Note: the PDK is modified. The flow below ran on ASAP7 with modified .lib files, in which the cells' delays, pin capacitances and power were randomly rescaled. The results are therefore not those of the original ASAP7. The other PDK files (.lef, .gds, wire RC) are unchanged.

`src/rtl/mcu_request_issuer.sv`:
```
// Core-side MCU request issuer: latches one read/write request, pulses the MCU code for one cycle,
// waits the MCU sequencing time, then returns read bytes with a done pulse. Optional: MCU_REQ_STATS_EN.
module mcu_request_issuer #(
  parameter int unsigned RD_DIFF_WAIT = 5,
  parameter int unsigned RD_SAME_WAIT = 2,
  parameter int unsigned WR_DIFF_WAIT = 4,
  parameter int unsigned WR_SAME_WAIT = 1
) (
  input  logic        i_clk,
  input  logic        i_rst,
  input  logic        i_start,
  input  logic        i_op,
  input  logic        i_diff,
  input  logic [15:0] i_addr1,
  input  logic [15:0] i_addr2,
  input  logic [15:0] i_addr3,
  input  logic [15:0] i_addr4,
  input  logic [7:0]  i_wdata1,
  input  logic [7:0]  i_wdata2,
  input  logic [7:0]  i_wdata3,
  input  logic [7:0]  i_wdata4,
  output logic        o_busy,
  output logic        o_done,
  output logic [7:0]  o_rdata1,
  output logic [7:0]  o_rdata2,
  output logic [7:0]  o_rdata3,
  output logic [7:0]  o_rdata4,
  output logic [1:0]  o_read,
  output logic [1:0]  o_write,
  output logic [15:0] o_ar1,
  output logic [15:0] o_ar2,
  output logic [15:0] o_ar3,
  output logic [15:0] o_ar4,
  output logic [7:0]  o_dr1,
  output logic [7:0]  o_dr2,
  output logic [7:0]  o_dr3,
  output logic [7:0]  o_dr4,
  input  logic [7:0]  i_mdr1,
  input  logic [7:0]  i_mdr2,
  input  logic [7:0]  i_mdr3,
  input  logic [7:0]  i_mdr4,
`ifdef MCU_REQ_STATS_EN
  output logic [15:0] o_rd_count,
  output logic [15:0] o_wr_count,
`endif
  output logic [1:0]  o_dbg_state
);

  if (RD_DIFF_WAIT < 1 || RD_DIFF_WAIT > 15 || RD_SAME_WAIT < 1 || RD_SAME_WAIT > 15 ||
      WR_DIFF_WAIT < 1 || WR_DIFF_WAIT > 15 || WR_SAME_WAIT < 1 || WR_SAME_WAIT > 15) begin : g_bad_wait
    $error("mcu_request_issuer: wait parameters must lie in 1..15");
  end

  typedef enum logic [1:0] {
    S_IDLE  = 2'd0,
    S_ISSUE = 2'd1,
    S_WAIT  = 2'd2,
    S_DONE  = 2'd3
  } state_t;

  state_t      r_state;
  state_t      w_state_nxt;
  logic        r_op;
  logic        r_diff;
  logic [3:0]  r_cnt;
  logic [3:0]  w_wait_val;
  logic        w_wait_last;

  always_comb begin
    w_wait_val = 4'(RD_DIFF_WAIT);
    case ({r_op, r_diff})
      2'b00:   w_wait_val = 4'(RD_SAME_WAIT);
      2'b01:   w_wait_val = 4'(RD_DIFF_WAIT);
      2'b10:   w_wait_val = 4'(WR_SAME_WAIT);
      default: w_wait_val = 4'(WR_DIFF_WAIT);
    endcase
  end

  assign w_wait_last = (r_state == S_WAIT) && (r_cnt == 4'd1);

  always_comb begin
    w_state_nxt = r_state;
    case (r_state)
      S_IDLE:  if (i_start) w_state_nxt = S_ISSUE;
      S_ISSUE: w_state_nxt = S_WAIT;
      S_WAIT:  if (w_wait_last) w_state_nxt = S_DONE;
      default: w_state_nxt = S_IDLE;
    endcase
  end

  // Request codes are decoded from state so an async reset clears them in the same cycle.
  assign o_busy      = (r_state != S_IDLE);
  assign o_done      = (r_state == S_DONE);
  assign o_read      = (r_state == S_ISSUE && !r_op) ? {r_diff, 1'b1} : 2'b00;
  assign o_write     = (r_state == S_ISSUE &&  r_op) ? {r_diff, 1'b1} : 2'b00;
  assign o_dbg_state = r_state;

  always_ff @(posedge i_clk or posedge i_rst) begin
    if (i_rst) begin
      r_state  <= S_IDLE;
      r_op     <= 1'b0;
      r_diff   <= 1'b0;
      r_cnt    <= 4'd0;
      o_ar1    <= 16'd0;
      o_ar2    <= 16'd0;
      o_ar3    <= 16'd0;
      o_ar4    <= 16'd0;
      o_dr1    <= 8'd0;
      o_dr2    <= 8'd0;
      o_dr3    <= 8'd0;
      o_dr4    <= 8'd0;
      o_rdata1 <= 8'd0;
      o_rdata2 <= 8'd0;
      o_rdata3 <= 8'd0;
      o_rdata4 <= 8'd0;
    end else begin
      r_state <= w_state_nxt;
      if (r_state == S_IDLE && i_start) begin
        r_op   <= i_op;
        r_diff <= i_diff;
        o_ar1  <= i_addr1;
        o_ar2  <= i_addr2;
        o_ar3  <= i_addr3;
        o_ar4  <= i_addr4;
        o_dr1  <= i_wdata1;
        o_dr2  <= i_wdata2;
        o_dr3  <= i_wdata3;
        o_dr4  <= i_wdata4;
      end
      if (r_state == S_ISSUE) r_cnt <= w_wait_val;
      else if (r_state == S_WAIT) r_cnt <= r_cnt - 4'd1;
      // Capture on the edge into DONE so read bytes are valid alongside o_done.
      if (w_wait_last && !r_op) begin
        o_rdata1 <= i_mdr1;
        o_rdata2 <= i_mdr2;
        o_rdata3 <= i_mdr3;
        o_rdata4 <= i_mdr4;
      end
    end
  end

`ifdef MCU_REQ_STATS_EN
  always_ff @(posedge i_clk or posedge i_rst) begin
    if (i_rst) begin
      o_rd_count <= 16'd0;
      o_wr_count <= 16'd0;
    end else if (r_state == S_DONE) begin
      if (r_op) o_wr_count <= o_wr_count + 16'd1;
      else      o_rd_count <= o_rd_count + 16'd1;
    end
  end
`endif

endmodule
```
`config.mk`:
```
export PLATFORM = asap7
export DESIGN_NAME = mcu_request_issuer
export DESIGN_NICKNAME = d
export VERILOG_FILES = /design/src/rtl/mcu_request_issuer.sv
export SDC_FILE = /design/constraint.sdc
export NUM_CORES = 1
export LEC_CHECK = 0
export BC_NLDM_LIB_FILES = /design/modified/asap7sc7p5t_AO_RVT_FF_nldm_211120.lib /design/modified/asap7sc7p5t_INVBUF_RVT_FF_nldm_220122.lib /design/modified/asap7sc7p5t_OA_RVT_FF_nldm_211120.lib /design/modified/asap7sc7p5t_SIMPLE_RVT_FF_nldm_211120.lib /design/modified/asap7sc7p5t_SEQ_RVT_FF_nldm_220123.lib
export BUFFER_PORTS_ARGS = -buffer_cell BUFx2_ASAP7_75t_R
export CAP_MARGIN = 5
export CELL_PAD_IN_SITES_DETAIL_PLACEMENT = 1
export CELL_PAD_IN_SITES_GLOBAL_PLACEMENT = 1
export CORE_ASPECT_RATIO = 0.7
export CORE_MARGIN = 2.5
export CORE_UTILIZATION = 35
export CORNER = BC
export CTS_BUF_LIST = BUFx4_ASAP7_75t_R BUFx8_ASAP7_75t_R BUFx16f_ASAP7_75t_R
export CTS_CLUSTER_DIAMETER = 25
export DETAILED_ROUTE_END_ITERATION = 16
export GPL_TIMING_DRIVEN = 0
export PLACE_DENSITY_LB_ADDON = 0.1
export SLEW_MARGIN = 20
export SYNTH_ARGS = -nofsm -noshare
export SYNTH_HDL_FRONTEND = slang
export SYNTH_SLANG_ARGS = --single-unit
```
`constraint.sdc`:
```
# times in ps, capacitances in fF
create_clock -name i_clk -period 250 [get_ports i_clk]
set_clock_uncertainty 15 [all_clocks]
set_input_delay 12.5 -clock i_clk [delete_from_list [all_inputs] [get_ports i_clk]]
set_output_delay 12.5 -clock i_clk [all_outputs]
set_load 10 [all_outputs]
```
`asap7_excerpts/config.mk`:
```
# Excerpt of asap7/config.mk
# A value set with ?= is a default, which the design's own settings replace.
export DONT_USE_CELLS          = *x1p*_ASAP7* *xp*_ASAP7*
export DONT_USE_CELLS          += SDF* ICG*
export PLACE_DENSITY ?= 0.60
export MIN_ROUTING_LAYER       ?= M2
export MIN_CLK_ROUTING_LAYER   ?= M4
export MAX_ROUTING_LAYER       ?= M7
```
`asap7_excerpts/tech.lef`:
```
# Excerpt of asap7/lef/asap7_tech_1x_201209.lef
LAYER M2
  TYPE ROUTING ;
  DIRECTION HORIZONTAL ;
  WIDTH 0.018 ;
  PITCH 0.045 0.036 ;
END M2
LAYER M3
  TYPE ROUTING ;
  DIRECTION VERTICAL ;
  PITCH 0.036 ;
  WIDTH 0.018 ;
END M3
LAYER M4
  TYPE ROUTING ;
  DIRECTION HORIZONTAL ;
  PITCH 0.048 ;
  WIDTH 0.024 ;
END M4
LAYER M5
  TYPE ROUTING ;
  DIRECTION VERTICAL ;
  PITCH 0.048 ;
  WIDTH 0.024 ;
END M5
LAYER M6
  TYPE ROUTING ;
  DIRECTION HORIZONTAL ;
  PITCH 0.064 ;
  WIDTH 0.032 ;
END M6
LAYER M7
  TYPE ROUTING ;
  DIRECTION VERTICAL ;
  PITCH 0.064 ;
  WIDTH 0.032 ;
  TYPE ROUTING ;
  DIRECTION VERTICAL ;
END M7
# Excerpt of asap7/lef/asap7sc7p5t_28_R_1x_220121a.lef
SITE asap7sc7p5t
  CLASS CORE ;
  SIZE 0.054 BY 0.270 ;
END asap7sc7p5t
```
`asap7_excerpts/setRC.tcl`:
```
# Excerpt of asap7/setRC.tcl
# kohm/um and fF/um, for estimates until the routed wires are extracted.
set_layer_rc -layer M2 -resistance 4.62311E-02 -capacitance 1.84542E-01
set_layer_rc -layer M3 -resistance 3.63251E-02 -capacitance 1.53955E-01
set_layer_rc -layer M4 -resistance 2.03083E-02 -capacitance 1.89434E-01
set_layer_rc -layer M5 -resistance 1.93005E-02 -capacitance 1.71593E-01
set_layer_rc -layer M6 -resistance 1.18619E-02 -capacitance 1.76146E-01
set_layer_rc -layer M7 -resistance 1.25311E-02 -capacitance 1.47030E-01
set_wire_rc -signal -resistance 3.23151E-02 -capacitance 1.73323E-01
set_wire_rc -clock -resistance 5.13971E-02 -capacitance 1.44549E-01
```
`asap7_excerpts/modified/cells.lib`:
```
/* modified .lib: these are not the original PDK's values */
/* Excerpt of the modified library that the flow read. It holds, for a selection of cell families,
   the type with the most instances after synthesis (run 1). Some cells of the worst setup path
   after synthesis (run 1) are included. Delay tables are given for some arcs of that path, cut to
   the rows and columns near its slews and loads. Further tables are examples, with their first few
   index points only. All files have the units and conditions of the first. Everything else is left
   out. */
/* /design/modified/asap7sc7p5t_AO_RVT_FF_nldm_211120.lib (modified) */
library (asap7sc7p5t_AO_RVT_FF_nldm_211120) {
  delay_model : table_lookup;
  capacitive_load_unit (1,ff);
  leakage_power_unit : "1pW";
  time_unit : "1ps";
  voltage_unit : "1V";
  nom_voltage : 0.77;
  lu_table_template (delay_template_7x7_x1) {
    variable_1 : input_net_transition;
    variable_2 : total_output_net_capacitance;
  }
  cell (AOI21x1_ASAP7_75t_R) {
    area : 0.11664;
    leakage_power () {
      value : 134.924;
    }
    pin (Y) {
      direction : output;
      function : "(!A1 * !B) + (!A2 * !B)";
      max_capacitance : 23.04;
      timing () {
        related_pin : "A1";
        timing_sense : negative_unate;
        timing_type : combinational;
        cell_rise (delay_template_7x7_x1) {
          index_1 ("5, 10");
          index_2 ("0.36, 0.72, 1.44");
          values ( \
            "4.41642, 5.18323, 6.64427", \
            "5.11218, 5.96464, 7.45099" \
          );
        }
      }
    }
    pin (A1) {
      direction : input;
      capacitance : 1.36377;
    }
    pin (A2) {
      direction : input;
      capacitance : 1.19875;
    }
    pin (B) {
      direction : input;
      capacitance : 1.36578;
    }
  }
}
/* /design/modified/asap7sc7p5t_INVBUF_RVT_FF_nldm_220122.lib (modified) */
library (asap7sc7p5t_INVBUF_RVT_FF_nldm_211120) {
  lu_table_template (delay_template_7x7_x1) {
    variable_1 : input_net_transition;
    variable_2 : total_output_net_capacitance;
  }
  cell (BUFx2_ASAP7_75t_R) {
    area : 0.0729;
    leakage_power () {
      value : 158.301;
    }
    pin (Y) {
      direction : output;
      function : "A";
      max_capacitance : 92.16;
    }
    pin (A) {
      direction : input;
      capacitance : 0.623205;
    }
  }
  cell (BUFx6f_ASAP7_75t_R) {
    area : 0.1458;
    pin (Y) {
      direction : output;
      function : "A";
      max_capacitance : 184.32;
      timing () {
        related_pin : "A";
        timing_sense : positive_unate;
        timing_type : combinational;
        cell_fall (delay_template_7x7_x1) {
          index_1 ("10, 20");
          index_2 ("5.76, 11.52");
          values ( \
            "11.5378, 13.6637", \
            "13.9252, 16.0122" \
          );
        }
      }
    }
    pin (A) {
      direction : input;
      capacitance : 1.43981;
    }
  }
  cell (INVx1_ASAP7_75t_R) {
    area : 0.04374;
    leakage_power () {
      value : 39.4656;
    }
    pin (Y) {
      direction : output;
      function : "!A";
      max_capacitance : 46.08;
    }
    pin (A) {
      direction : input;
      capacitance : 0.690553;
    }
  }
  cell (INVx2_ASAP7_75t_R) {
    area : 0.05832;
    pin (Y) {
      direction : output;
      function : "!A";
      max_capacitance : 92.16;
      timing () {
        related_pin : "A";
        timing_sense : negative_unate;
        timing_type : combinational;
        cell_rise (delay_template_7x7_x1) {
          index_1 ("5, 10, 20");
          index_2 ("5.76, 11.52, 23.04");
          values ( \
            "8.56288, 14.6246, 26.7842", \
            "9.86432, 15.9711, 28.0978", \
            "12.6711, 18.7751, 30.8362" \
          );
        }
      }
    }
    pin (A) {
      direction : input;
      capacitance : 1.33365;
    }
  }
}
/* /design/modified/asap7sc7p5t_OA_RVT_FF_nldm_211120.lib (modified) */
library (asap7sc7p5t_OA_RVT_FF_nldm_211120) {
  lu_table_template (delay_template_7x7_x1) {
    variable_1 : input_net_transition;
    variable_2 : total_output_net_capacitance;
  }
  power_lut_template (power_template_7x7_x1) {
    variable_1 : input_transition_time;
    variable_2 : total_output_net_capacitance;
  }
  cell (OA21x2_ASAP7_75t_R) {
    area : 0.10206;
    leakage_power () {
      value : 187.061;
    }
    pin (Y) {
      direction : output;
      function : "(A1 * B) + (A2 * B)";
      max_capacitance : 92.16;
      timing () {
        related_pin : "A1";
        timing_sense : positive_unate;
        timing_type : combinational;
        cell_rise (delay_template_7x7_x1) {
          index_1 ("5, 10");
          index_2 ("1.44, 2.88, 5.76");
          values ( \
            "14.2021, 16.5, 20.436", \
            "15.5291, 17.8276, 21.7606" \
          );
        }
      }
      internal_power () {
        related_pin : "B";
        when : "(!A1 * A2)";
        rise_power (power_template_7x7_x1) {
          index_1 ("5, 10");
          index_2 ("1.44, 2.88");
          values ( \
            "0.163614, 0.171186", \
            "0.159168, 0.166237" \
          );
        }
      }
    }
    pin (A1) {
      direction : input;
      capacitance : 0.51942;
    }
    pin (A2) {
      direction : input;
      capacitance : 0.544732;
    }
    pin (B) {
      direction : input;
      capacitance : 0.53451;
    }
  }
}
/* /design/modified/asap7sc7p5t_SIMPLE_RVT_FF_nldm_211120.lib (modified) */
library (asap7sc7p5t_SIMPLE_RVT_FF_nldm_250407) {
  lu_table_template (delay_template_7x7) {
    variable_1 : input_net_transition;
    variable_2 : total_output_net_capacitance;
  }
  power_lut_template (power_template_7x7) {
    variable_1 : input_transition_time;
    variable_2 : total_output_net_capacitance;
  }
  cell (AND3x1_ASAP7_75t_R) {
    area : 0.08748;
    pin (Y) {
      direction : output;
      function : "(A * B * C)";
      max_capacitance : 46.08;
      timing () {
        related_pin : "C";
        timing_sense : positive_unate;
        timing_type : combinational;
        cell_rise (delay_template_7x7) {
          index_1 ("10, 20, 40, 80");
          index_2 ("5.76, 11.52");
          values ( \
            "22.6668, 33.1974", \
            "23.5184, 34.0468", \
            "24.8981, 35.4759", \
            "26.8551, 37.5036" \
          );
        }
      }
    }
    pin (A) {
      direction : input;
      capacitance : 0.529191;
    }
    pin (B) {
      direction : input;
      capacitance : 0.496082;
    }
    pin (C) {
      direction : input;
      capacitance : 0.522788;
    }
  }
  cell (AND4x1_ASAP7_75t_R) {
    area : 0.10206;
    cell_leakage_power : 115.005;
    leakage_power () {
      value : 115.005;
    }
    pin (Y) {
      direction : output;
      function : "(A * B * C * D)";
      max_capacitance : 46.08;
    }
    pin (A) {
      direction : input;
      capacitance : 0.532648;
    }
    pin (B) {
      direction : input;
      capacitance : 0.497226;
    }
    pin (C) {
      direction : input;
      capacitance : 0.49581;
    }
    pin (D) {
      direction : input;
      capacitance : 0.510345;
    }
  }
  cell (NAND2x1_ASAP7_75t_R) {
    area : 0.08748;
    cell_leakage_power : 151.157;
    leakage_power () {
      value : 151.157;
    }
    pin (Y) {
      direction : output;
      function : "(!A) + (!B)";
      max_capacitance : 46.08;
      timing () {
        related_pin : "A";
        timing_sense : negative_unate;
        timing_type : combinational;
        cell_rise (delay_template_7x7) {
          index_1 ("5, 10, 20");
          index_2 ("0.72, 1.44");
          values ( \
            "5.66111, 7.12276", \
            "6.85761, 8.32799", \
            "8.97484, 10.7244" \
          );
        }
      }
    }
    pin (A) {
      direction : input;
      capacitance : 1.06819;
    }
    pin (B) {
      direction : input;
      capacitance : 1.06974;
    }
  }
  cell (NOR2x1_ASAP7_75t_R) {
    area : 0.08748;
    cell_leakage_power : 51.3776;
    leakage_power () {
      value : 51.3776;
    }
    pin (Y) {
      direction : output;
      function : "(!A * !B)";
      max_capacitance : 46.08;
      timing () {
        related_pin : "A";
        timing_sense : negative_unate;
        timing_type : combinational;
        cell_rise (delay_template_7x7) {
          index_1 ("5, 10, 20");
          index_2 ("0.72, 1.44");
          values ( \
            "7.20765, 9.21438", \
            "8.5023, 10.5731", \
            "10.1702, 12.6392" \
          );
        }
      }
    }
    pin (A) {
      direction : input;
      capacitance : 1.05676;
    }
    pin (B) {
      direction : input;
      capacitance : 1.07106;
    }
  }
  cell (OR2x2_ASAP7_75t_R) {
    area : 0.08748;
    cell_leakage_power : 194.374;
    leakage_power () {
      value : 194.374;
    }
    pin (Y) {
      direction : output;
      function : "(A) + (B)";
      max_capacitance : 92.16;
      timing () {
        related_pin : "A";
        timing_sense : positive_unate;
        timing_type : combinational;
        cell_rise (delay_template_7x7) {
          index_1 ("5, 10");
          index_2 ("1.44, 2.88");
          values ( \
            "11.9983, 13.9768", \
            "13.3093, 15.2826" \
          );
        }
      }
      internal_power () {
        related_pin : "B";
        rise_power (power_template_7x7) {
          index_1 ("5, 10");
          index_2 ("1.44, 2.88");
          values ( \
            "0.465629, 0.488489", \
            "0.452243, 0.473939" \
          );
        }
      }
    }
    pin (A) {
      direction : input;
      capacitance : 0.631531;
    }
    pin (B) {
      direction : input;
      capacitance : 0.629246;
    }
  }
  cell (TIEHIx1_ASAP7_75t_R) {
    area : 0.04374;
    cell_leakage_power : 0.934034;
    leakage_power () {
      value : 0.934034;
    }
    pin (H) {
      direction : output;
      function : "1";
    }
  }
  cell (XNOR2x2_ASAP7_75t_R) {
    area : 0.16038;
    cell_leakage_power : 172.889;
    leakage_power () {
      value : 172.889;
    }
    pin (Y) {
      direction : output;
      function : "(A * B) + (!A * !B)";
      max_capacitance : 92.16;
      timing () {
        related_pin : "A";
        timing_sense : non_unate;
        timing_type : combinational;
        cell_rise (delay_template_7x7) {
          index_1 ("5, 10, 20");
          index_2 ("1.44, 2.88, 5.76");
          values ( \
            "22.8088, 25.303, 29.7809", \
            "24.0798, 26.5799, 31.0532", \
            "26.3042, 28.8011, 33.286" \
          );
        }
      }
    }
    pin (A) {
      direction : input;
      capacitance : 1.158;
    }
    pin (B) {
      direction : input;
      capacitance : 1.08534;
    }
  }
}
/* /design/modified/asap7sc7p5t_SEQ_RVT_FF_nldm_220123.lib (modified) */
library (asap7sc7p5t_SEQ_RVT_FF_nldm_220123) {
  lu_table_template (delay_template_7x7) {
    variable_1 : input_net_transition;
    variable_2 : total_output_net_capacitance;
  }
  power_lut_template (passive_power_template_7x1) {
    variable_1 : input_transition_time;
  }
  cell (DFFASRHQNx1_ASAP7_75t_R) {
    area : 0.37908;
    leakage_power () {
      value : 356.555;
    }
    pin (QN) {
      direction : output;
      function : "IQN";
      max_capacitance : 46.08;
      timing () {
        related_pin : "CLK";
        timing_sense : non_unate;
        timing_type : rising_edge;
        cell_fall (delay_template_7x7) {
          index_1 ("5, 10, 20");
          index_2 ("0.72, 1.44, 2.88");
          values ( \
            "26.6614, 29.5217, 34.1323", \
            "27.7799, 30.6439, 35.255", \
            "29.8255, 32.6849, 37.3023" \
          );
        }
      }
    }
    pin (CLK) {
      direction : input;
      capacitance : 0.39749;
      internal_power () {
        when : "(!D * !RESETN * !SETN * !QN)";
        rise_power (passive_power_template_7x1) {
          index_1 ("5, 10");
          values ( \
            "0.28767, 0.283508" \
          );
        }
      }
    }
    pin (D) {
      direction : input;
      capacitance : 0.492509;
    }
    pin (RESETN) {
      direction : input;
      capacitance : 0.634298;
    }
    pin (SETN) {
      direction : input;
      capacitance : 0.919923;
    }
    ff (IQN,IQNN) {
      clear : "!SETN";
      clocked_on : "CLK";
      next_state : "!D";
      preset : "!RESETN";
    }
  }
}
```
# results with the modified .lib
After elaboration in Yosys (flattened, before gate mapping)
Index checks and enable logic that the tools add are counted.

storage, ports and cells
  register bits = 136
  latch bits = 0
  memory bits (writable) = 0
  memory bits (read-only) = 0
  output and inout bits = 136
  memories kept = 0

operators by class
  add/subtract/negate cells = 1
  $mul = 0
  divide/modulo/power cells = 0
  order comparisons = 0
  eq/ne operators = 8
  shifts and indexed selects = 0
  mux-type cells = 8
  bitwise gates (word level) = 0
  reduce and logical (&&, ||, !) cells = 11

operators with widths
  kind                                              number
  one-hot mux 3 bit (3 select lines)                1
  two-way mux 2 bit                                 4
  two-way mux 4 bit                                 2
  == test 2 bit, second input constant              3
  one-hot mux 2 bit (3 select lines)                1
  logical AND 1 bit                                 5
  == test 2 x 1 -> 1 bit, second input constant     2
  == test 4 x 1 -> 1 bit, second input constant     1
  logical NOT 2 bit                                 2
  inequality test 2 bit, second input constant      2
  nonzero test 2 bit                                2
  subtractor 4 x 1 -> 4 bit, second input constant  1
  AND reduction 2 bit                               1
  logical NOT 1 bit                                 1

Longest topological paths before layout
Gate-level depths: netlist (run 1).

  word-level depth = 4
  gate-level depth with buffers = 6
  gate-level depth less buffers = 3

Worst setup path after synthesis (run 1)
OpenSTA, ideal clock, no wires.

  kind = register -> output
  from = register r_state[0], in the netlist o_dbg_state[0]
  to = output port o_read[1]
  data arrival time = 116.2 ps
  data required time = 222.5 ps
  path slack = 106.3 ps
  stages on the path, launching flop included = 5
  path through = DFFASRHQNx1 -> BUFx6f -> INVx2 -> AND3x1 -> AND2x2

between the ends
  longest elaborated chain between the ends = 3

ends and longest elaborated chain
  element                 RTL line  text
  start, declared         61        state_t r_state;
  start signal, assigned  117       r_state <= w_state_nxt;
  == test 2 x 1 -> 1 bit  94        assign o_read = (r_state == S_ISSUE && !r_op) ? {r_diff, 1'b1} : 2'b00;
  logical AND 1 bit       94
  two-way mux 2 bit       94
  end, declared           28        output logic [1:0] o_read,

No other way between the ends.

Worst setup path in the final report (run 1)
  from = register r_state[0], in the netlist o_dbg_state[0]
  to = output port o_write[1]

between the ends
  longest elaborated chain between the ends = 3

ends and longest elaborated chain
  element                 RTL line  text
  == test 2 x 1 -> 1 bit  95        assign o_write = (r_state == S_ISSUE && r_op) ? {r_diff, 1'b1} : 2'b00;
  logical AND 1 bit       95
  two-way mux 2 bit       95
  end, declared           29        output logic [1:0] o_write,

No other way between the ends.

Use of the excerpt's cells after synthesis (run 1)
instances and area
  cell                           number  area of all instances (um^2)
  INVx1                          166     7.261
  DFFASRHQNx1                    136     51.555
  OA21x2                         99      10.104
  OR2x2                          99      8.661
  AOI21x1                        33      3.849
  AND4x1                         32      3.266
  BUFx2                          18      1.312
  AND3x1                         6       0.525
  BUFx6f                         4       0.583
  NAND2x1                        3       0.262
  NOR2x1                         3       0.262
  XNOR2x2                        2       0.321
  INVx2                          2       0.117
  TIEHIx1                        1       0.044
  types not in the excerpt (16)  35      4.359
  all cells                      639     92.481

Slew, load and delay along the worst setup path after synthesis (run 1)
OpenSTA, ideal clock, no wires.

start of the path
  kind = register -> output
  launch clock arrival = 0.0 ps

arcs
  cell         timing arc  edge in and out  input transition (ps)  output load (fF)  arc delay (ps)
  DFFASRHQNx1  CLK->QN     rise->fall       0.0                    1.44              28.4
  BUFx6f       A->Y        fall->fall       13.9                   6.76              12.8
  INVx2        A->Y        fall->rise       7.1                    13.56             17.4
  AND3x1       C->Y        rise->rise       33.2                   10.47             33.1
  AND2x2       B->Y        rise->rise       44.9                   10.00             24.6

at the end point
  data arrival time = 116.2 ps
  data required time = 222.5 ps
  path slack = 106.3 ps

# results with the modified .lib
==> flow_metrics.py, run 1 <==
metrics = {
    "status": {
        "status": "finished with violations",
        "violations": "negative hold slack",
    },
    "global_route": {
        "grt_max_degree": 55,
        "grt_pass1_vias": 8192,
        "grt_pass1_wl_um": 4730,
        "grtUsageTotal_pct": 8.50,
        "gr-total-overflow": 0,
    },
    "floorplan": {
        "fp.dieW_um": 24.4,
        "core_area_um2": 256,
        "placementRows": 49,
        "dieArea_um2": 454,
        "io_pins": 269,
        "initial_core_util_pct": 36.1,
        "dieHeight_um": 18.6,
    },
    "layout": {
        "drive_gt1_share_pct": 66.9,
        "nets": 1713,
        "areaGrowthSynthToFinish_pct": 78.6,
        "final_common_cell": "BUFx2",
        "final_cell_mix": "BUFx2 (803), INVx1 (168), DFFASRHQNx1 (136), TIEHIx1 (136)",
        "instances_no_fill": 1687,
        "diodes": 0,
    },
    "yosys": {
        "ys.flop_type": "DFFASRHQNx1",
        "ys_seq_elements": 136,
        "synthArstFlopShare_pct": 100,
        "yosysTopAreaCellShare_pct": 55.7,
        "syn_avg_cell_area_um2": 0.145,
        "synth_seq_area_share_pct": 55.7,
        "ys_top_cells_by_area": "DFFASRHQNx1 (56%), OA21x2 (11%), OR2x2 (9.4%)",
        "synth_area_leader_cell": "DFFASRHQNx1",
        "synthCells": 639,
        "synth_warnings": 1,
        "synth.distinct_cells": 30,
        "synth_area_um2": 92.5,
    },
    "pwr": {
        "ir_drop_mv": 11.9,
        "power_switching_mw": 3.06,
        "power.internal_mw": 3.66,
        "power_frac_clock_pct": 16.1,
        "powerDensity_mw_per_mm2": 40700,
        "finalPower_mw": 6.73,
        "p_leak_nw": 175,
        "p_sw_share_pct": 45.5,
        "pwr-share-seq_pct": 22.2,
        "power_frac_comb_pct": 61.7,
    },
    "placement": {
        "hpwlAfterDp_um": 2240,
        "place_congestion": 0.541,
        "numPortBuffers": 268,
        "preCtsSetupSlack_ps": 105,
        "dp_cells": 1142,
    },
    "critical_path": {
        "crit_required_ps": 223,
        "path_class": "register to primary output",
        "worstPathMaxFanout": 10,
        "crit_path_end_kind": "primary output",
        "startpoint_type": "register",
        "r2r-start": "o_dbg_state[0]",
        "r2r_slack_ps": 78,
        "cp.arrival_ps": 175,
        "timing.rr.end": "o_ar1[11]",
        "r2r_cells": 8,
    },
    "clocking": {
        "h-tree-depth": 4,
        "cts_tree": "done",
        "clkLatencyLatePin_ps": 62,
        "postCtsSetupBuffers": 0,
        "cts_sinks": 136,
        "numCtsBuffers": 17,
        "cts.clk_slew.worst_paths_ps": 9,
        "cts_root_buf": "BUFx4",
        "cts_buffer_depth": 2,
    },
    "run": {
        "max-cap-violations": 0,
    },
    "detailed_routing": {
        "route.m3.wl_um": 2060,
        "first_pass_iters": 3,
        "wl_m4_um": 457,
        "drtIter0Drc": 124,
        "wl_m2_um": 1270,
        "drc": 0,
        "ant_nets": 0,
        "drt-total-wl_um": 4090,
        "viasPerCell": 5.92,
        "wl_per_cell_um": 2.43,
        "num_vias": 9979,
    },
    "sta": {
        "drv_slew": 0,
        "min_period_ps": 203,
        "hold-worst-slack_ps": -41.9,
        "min_period_over_period_pct": 81.1,
        "hold_viol_final": 99,
        "relSlewSlack_pct": 65.8,
        "worstMarginPinSlew_ps": 109,
        "finalWorstSetupSlack_ps": 47.2,
        "fmax_mhz": 4930,
        "grt_setup_unrepaired": "false",
        "setup_viol": 0,
    },
    "worst_hold_path": {
        "hp-start": "i_addr2[15]",
        "hold_depth": 3,
        "min_path_type": "input port to register",
        "min_to": "o_ar2[15]",
    },
}
-- kinds of logic after synthesis --
kind of cell	count (synthesis)	synth area share [%]
other	1	0.0473
xor gates and xnor gates	3	0.520
AOI/OAI and AO/OA	138	16.0
DFF	136	55.7
and+or+nand+nor	155	15.6
buffers and inverters	206	12.1
-- layout make-up --
| cell class | instances | area (um^2) |
|---|---|---|
| clock inverters | 7 | 0.365 |
| multi-input cells | 296 | 29.7 |
| repair buffers | 787 | 57.9 |
| inverters | 169 | 7.49 |
| fillers | 2207 | 91.3 |
| clock buffers | 21 | 5.64 |
| tie cells | 136 | 5.95 |
| flip-flops and latches | 136 | 51.6 |
| well taps | 98 | 2.86 |
| plain buffers | 37 | 3.73 |
-- state kept, by name, indices dropped and copies added, names as in the netlist, 2 cells and up --
| register | cells |
|---|---|
| o_ar1 | 16 |
| o_ar2 | 16 |
| o_ar3 | 16 |
| o_ar4 | 16 |
| o_dbg_state | 2 |
| o_dr1 | 8 |
| o_dr2 | 8 |
| o_dr3 | 8 |
| o_dr4 | 8 |
| o_rdata1 | 8 |
| o_rdata2 | 8 |
| o_rdata3 | 8 |
| o_rdata4 | 8 |
| r_cnt | 4 |
-- how the worst max path moves through the flow --
| stage | start | endpoint | slack, ps |
|---|---|---|---|
| floorplan | i_rst | o_ar1[0] | 60 |
| global placement | i_rst | o_dr4[3] | -14 |
| detailed placement | o_dbg_state[0] | o_ar3[15] | 105 |
| CTS | o_dbg_state[0] | o_write[1] | 47 |
| global route | o_dbg_state[0] | o_write[1] | 41 |
| finish | o_dbg_state[0] | o_write[1] | 47 |
-- critical path, cell delays in order, from the launching register on --
cell         delay (ps)
DFFASRHQNx1          31
BUFx6f               13
BUFx2                18
OR4x1                23
INVx1                 6
BUFx2                19
-- timing repair --
item,4_1_cts,5_1_grt
gates resized for setup,0,0
hold endpoints to repair,267,116
hold buffers,235,282
-- cell usage after synthesis (2+ instances only) --
master	instances
BUFx2	18
OR3x1	2
DFFASRHQNx1	136
INVx1	166
OA21x2	99
OR2x2	99
INVx2	2
AND2x2	4
AND3x1	6
AND4x1	32
AOI21x1	33
XNOR2x2	2
NOR2x1	3
NAND2x1	3
BUFx3	12
BUFx12f	3
BUFx6f	4
OR4x1	2
OA211x2	2
-- metal layers --
metal  vias up  share of wire (%)  GRT usage, %
M1        3687                  -             -
M7           -                  0             0
M5           2                7.4          5.35
M2        5394                 31          15.5
M4         204                 11          5.11
M3         692                 50          16.2
M6           0                  0             0
-- stage by stage --
| stage | utilization, % | setup TNS (ps) | cell area [um^2] |
|---|---|---|---|
| global placement | 47.1 | -1220 | 121 |
| finish | 64.4 | 0 | 165 |
| global route | 64.4 | 0 | 165 |
| detailed placement | 47.4 | 0 | 121 |
| floorplan | - | 0 | 98.4 |
| CTS | 56.4 | 0 | 145 |
-- power by group through the flow --
stage               logic, mW  clock network [mW]  registers [mW]
floorplan                2.58                   0            1.47
global placement         3.35                   0            1.49
detailed placement       3.36                   0            1.48
CTS                      3.65                1.09            1.48
global route             4.28                1.12            1.51
finish                   4.15                1.08            1.50
(Power assumes the default switching activity.)
==> run 2, diff against run 1 <==
- clock period: 250 -> 200 ps (I/O delays scaled with it)
# results with the modified .lib
==> flow_metrics.py, run 2 (synthesis results as in run 1) <==
metrics = {
    "status": {
        "status": "finished with violations",
        "violations": "negative hold slack",
    },
    "layout": {
        "diodes": 0,
        "final_area_um2": 165,
        "nets": 1712,
        "instances_no_fill": 1686,
        "areaGrowthSynthToFinish_pct": 78.5,
        "final_cell_mix": "BUFx2 (801), INVx1 (168), DFFASRHQNx1 (136), TIEHIx1 (136)",
        "final_common_cell": "BUFx2",
        "post-route-util_pct": 64.4,
        "drive_gt1_share_pct": 66.9,
    },
    "sta": {
        "relSlewSlack_pct": 66.2,
        "finalWorstSetupSlack_ps": 7.23,
        "min_period_over_period_pct": 96.4,
        "hold-worst-slack_ps": -44.4,
        "worstMarginPinSlew_ps": 108,
        "fmax_mhz": 5190,
        "drv_slew": 0,
        "min_period_ps": 193,
        "hold_viol_final": 105,
        "grt_setup_unrepaired": "false",
        "setup_viol": 0,
    },
    "global_route": {
        "grt_max_degree": 55,
        "grtUsageTotal_pct": 8.50,
        "gr-total-overflow": 0,
        "grt_pass1_wl_um": 4730,
        "grt_pass1_vias": 8192,
    },
    "clocking": {
        "cts_root_buf": "BUFx4",
        "cts_tree": "done",
        "cts_sinks": 136,
        "cts_buffer_depth": 2,
        "postCtsSetupBuffers": 0,
        "cts.clk_slew.worst_paths_ps": 7,
        "numCtsBuffers": 17,
        "h-tree-depth": 4,
        "clkLatencyLatePin_ps": 62,
    },
    "detailed_routing": {
        "first_pass_iters": 3,
        "viasPerCell": 5.90,
        "ant_nets": 0,
        "drt-total-wl_um": 4100,
        "wl_per_cell_um": 2.43,
        "drc": 0,
        "num_vias": 9942,
        "drtIter0Drc": 111,
    },
    "critical_path": {
        "startpoint_type": "register",
        "r2r-start": "o_dbg_state[0]",
        "cp_slowest_cell": "DFFASRHQNx1",
        "cp.arrival_ps": 168,
        "r2r_cells": 8,
        "crit_required_ps": 175,
        "path_cells": "BUFx6f > BUFx3 > AND3x1 > AND2x2 > BUFx2",
        "timing.rr.end": "o_ar1[11]",
        "r2r_slack_ps": 24,
        "cp_num_buf_inv": 3,
        "path_class": "register to primary output",
        "crit_path_end_kind": "primary output",
        "worstPathMaxFanout": 10,
        "critical-path-top-delay-family": "buffers and inverters",
        "critPathMaxStageDelay_ps": 30,
    },
    "placement": {
        "numPortBuffers": 268,
        "dp_cells": 1142,
        "place_area_um2": 121,
        "hpwlAfterDp_um": 2240,
        "place_congestion": 0.541,
        "preCtsSetupSlack_ps": 54.6,
    },
    "floorplan": {
        "io_pins": 269,
        "dieArea_um2": 454,
        "initial_core_util_pct": 36.1,
        "fp.dieW_um": 24.4,
        "core_area_um2": 256,
        "placementRows": 49,
        "dieHeight_um": 18.6,
    },
    "pwr": {
        "powerDensity_mw_per_mm2": 50900,
        "p_leak_nw": 175,
        "ir_drop_mv": 14.9,
        "finalPower_mw": 8.41,
    },
    "worst_hold_path": {
        "min_path_type": "input port to register",
        "hold_depth": 3,
        "min_to": "o_ar2[15]",
        "hp-start": "i_addr2[15]",
    },
    "run": {
        "max-cap-violations": 0,
    },
}
[run 2: area by class of cell]
type | instances | area (um^2)
buffer | 36 | 3.66
clock buffer | 21 | 5.64
clock inverter | 7 | 0.365
fill | 2208 | 91.4
inverter | 169 | 7.49
multi-input combinational | 296 | 29.7
sequential | 136 | 51.6
tap | 98 | 2.86
tie | 136 | 5.95
timing repair buffer | 787 | 57.9
[run 2: metal layers]
metal / routed length (um) / vias up / track usage, %
M7: 0 / - / 0
M6: 0 / 0 / 0
M5: 303 / 2 / 5.35
M4: 463 / 201 / 5.11
M3: 2060 / 692 / 16.2
M2: 1270 / 5362 / 15.5
M1: - / 3685 / -
[run 2: where the power goes]
| group | internal (mW) | leakage [nW] | total, mW | switching, mW |
|---|---|---|---|---|
| sequential | 1.59 | 31.5 | 1.87 | 0.278 |
| combinational | 2.06 | 133 | 5.18 | 3.12 |
| clock | 0.924 | 10.4 | 1.36 | 0.431 |
[run 2: what timing repair did]
action,CTS,global route
endpoints found under the setup margin,1,1
hold buffers,235,282
endpoints found under the hold margin,267,127
pin swaps,0,0
resized for setup,1,0
[run 2: worst max path at each step]
| stage | cells past startpoint | start | slack (ps) | endpoint |
|---|---|---|---|---|
| final | 5 | o_dbg_state[1] | 7 | o_read[1] |
| after global routing | 5 | o_dbg_state[1] | 0.8 | o_read[1] |
| after CTS | 5 | o_dbg_state[0] | 3 | o_write[1] |
| after detailed placement | 6 | o_dbg_state[0] | 55 | o_ar3[15] |
| after global placement | 2 | i_rst | -62 | o_dr4[3] |
| after floorplan | 1 | i_rst | 12 | o_ar1[0] |
[run 2: worst min-delay path: stages]
cell	delay (ps)
BUFx2	8
OR2x2	12
OA21x2	10
[run 2: per-stage QoR]
| step | hold WS [ps] | setup TNS, ps |
|---|---|---|
| 3_3_place_gp | 12.9 | -7679 |
| 2_1_floorplan | 6.80 | 0 |
| 3_5_place_dp | 8.83 | 0 |
| 5_1_grt | -46.2 | 0 |
| 6_report | -44.4 | 0 |
| 4_1_cts | -47.5 | 0 |
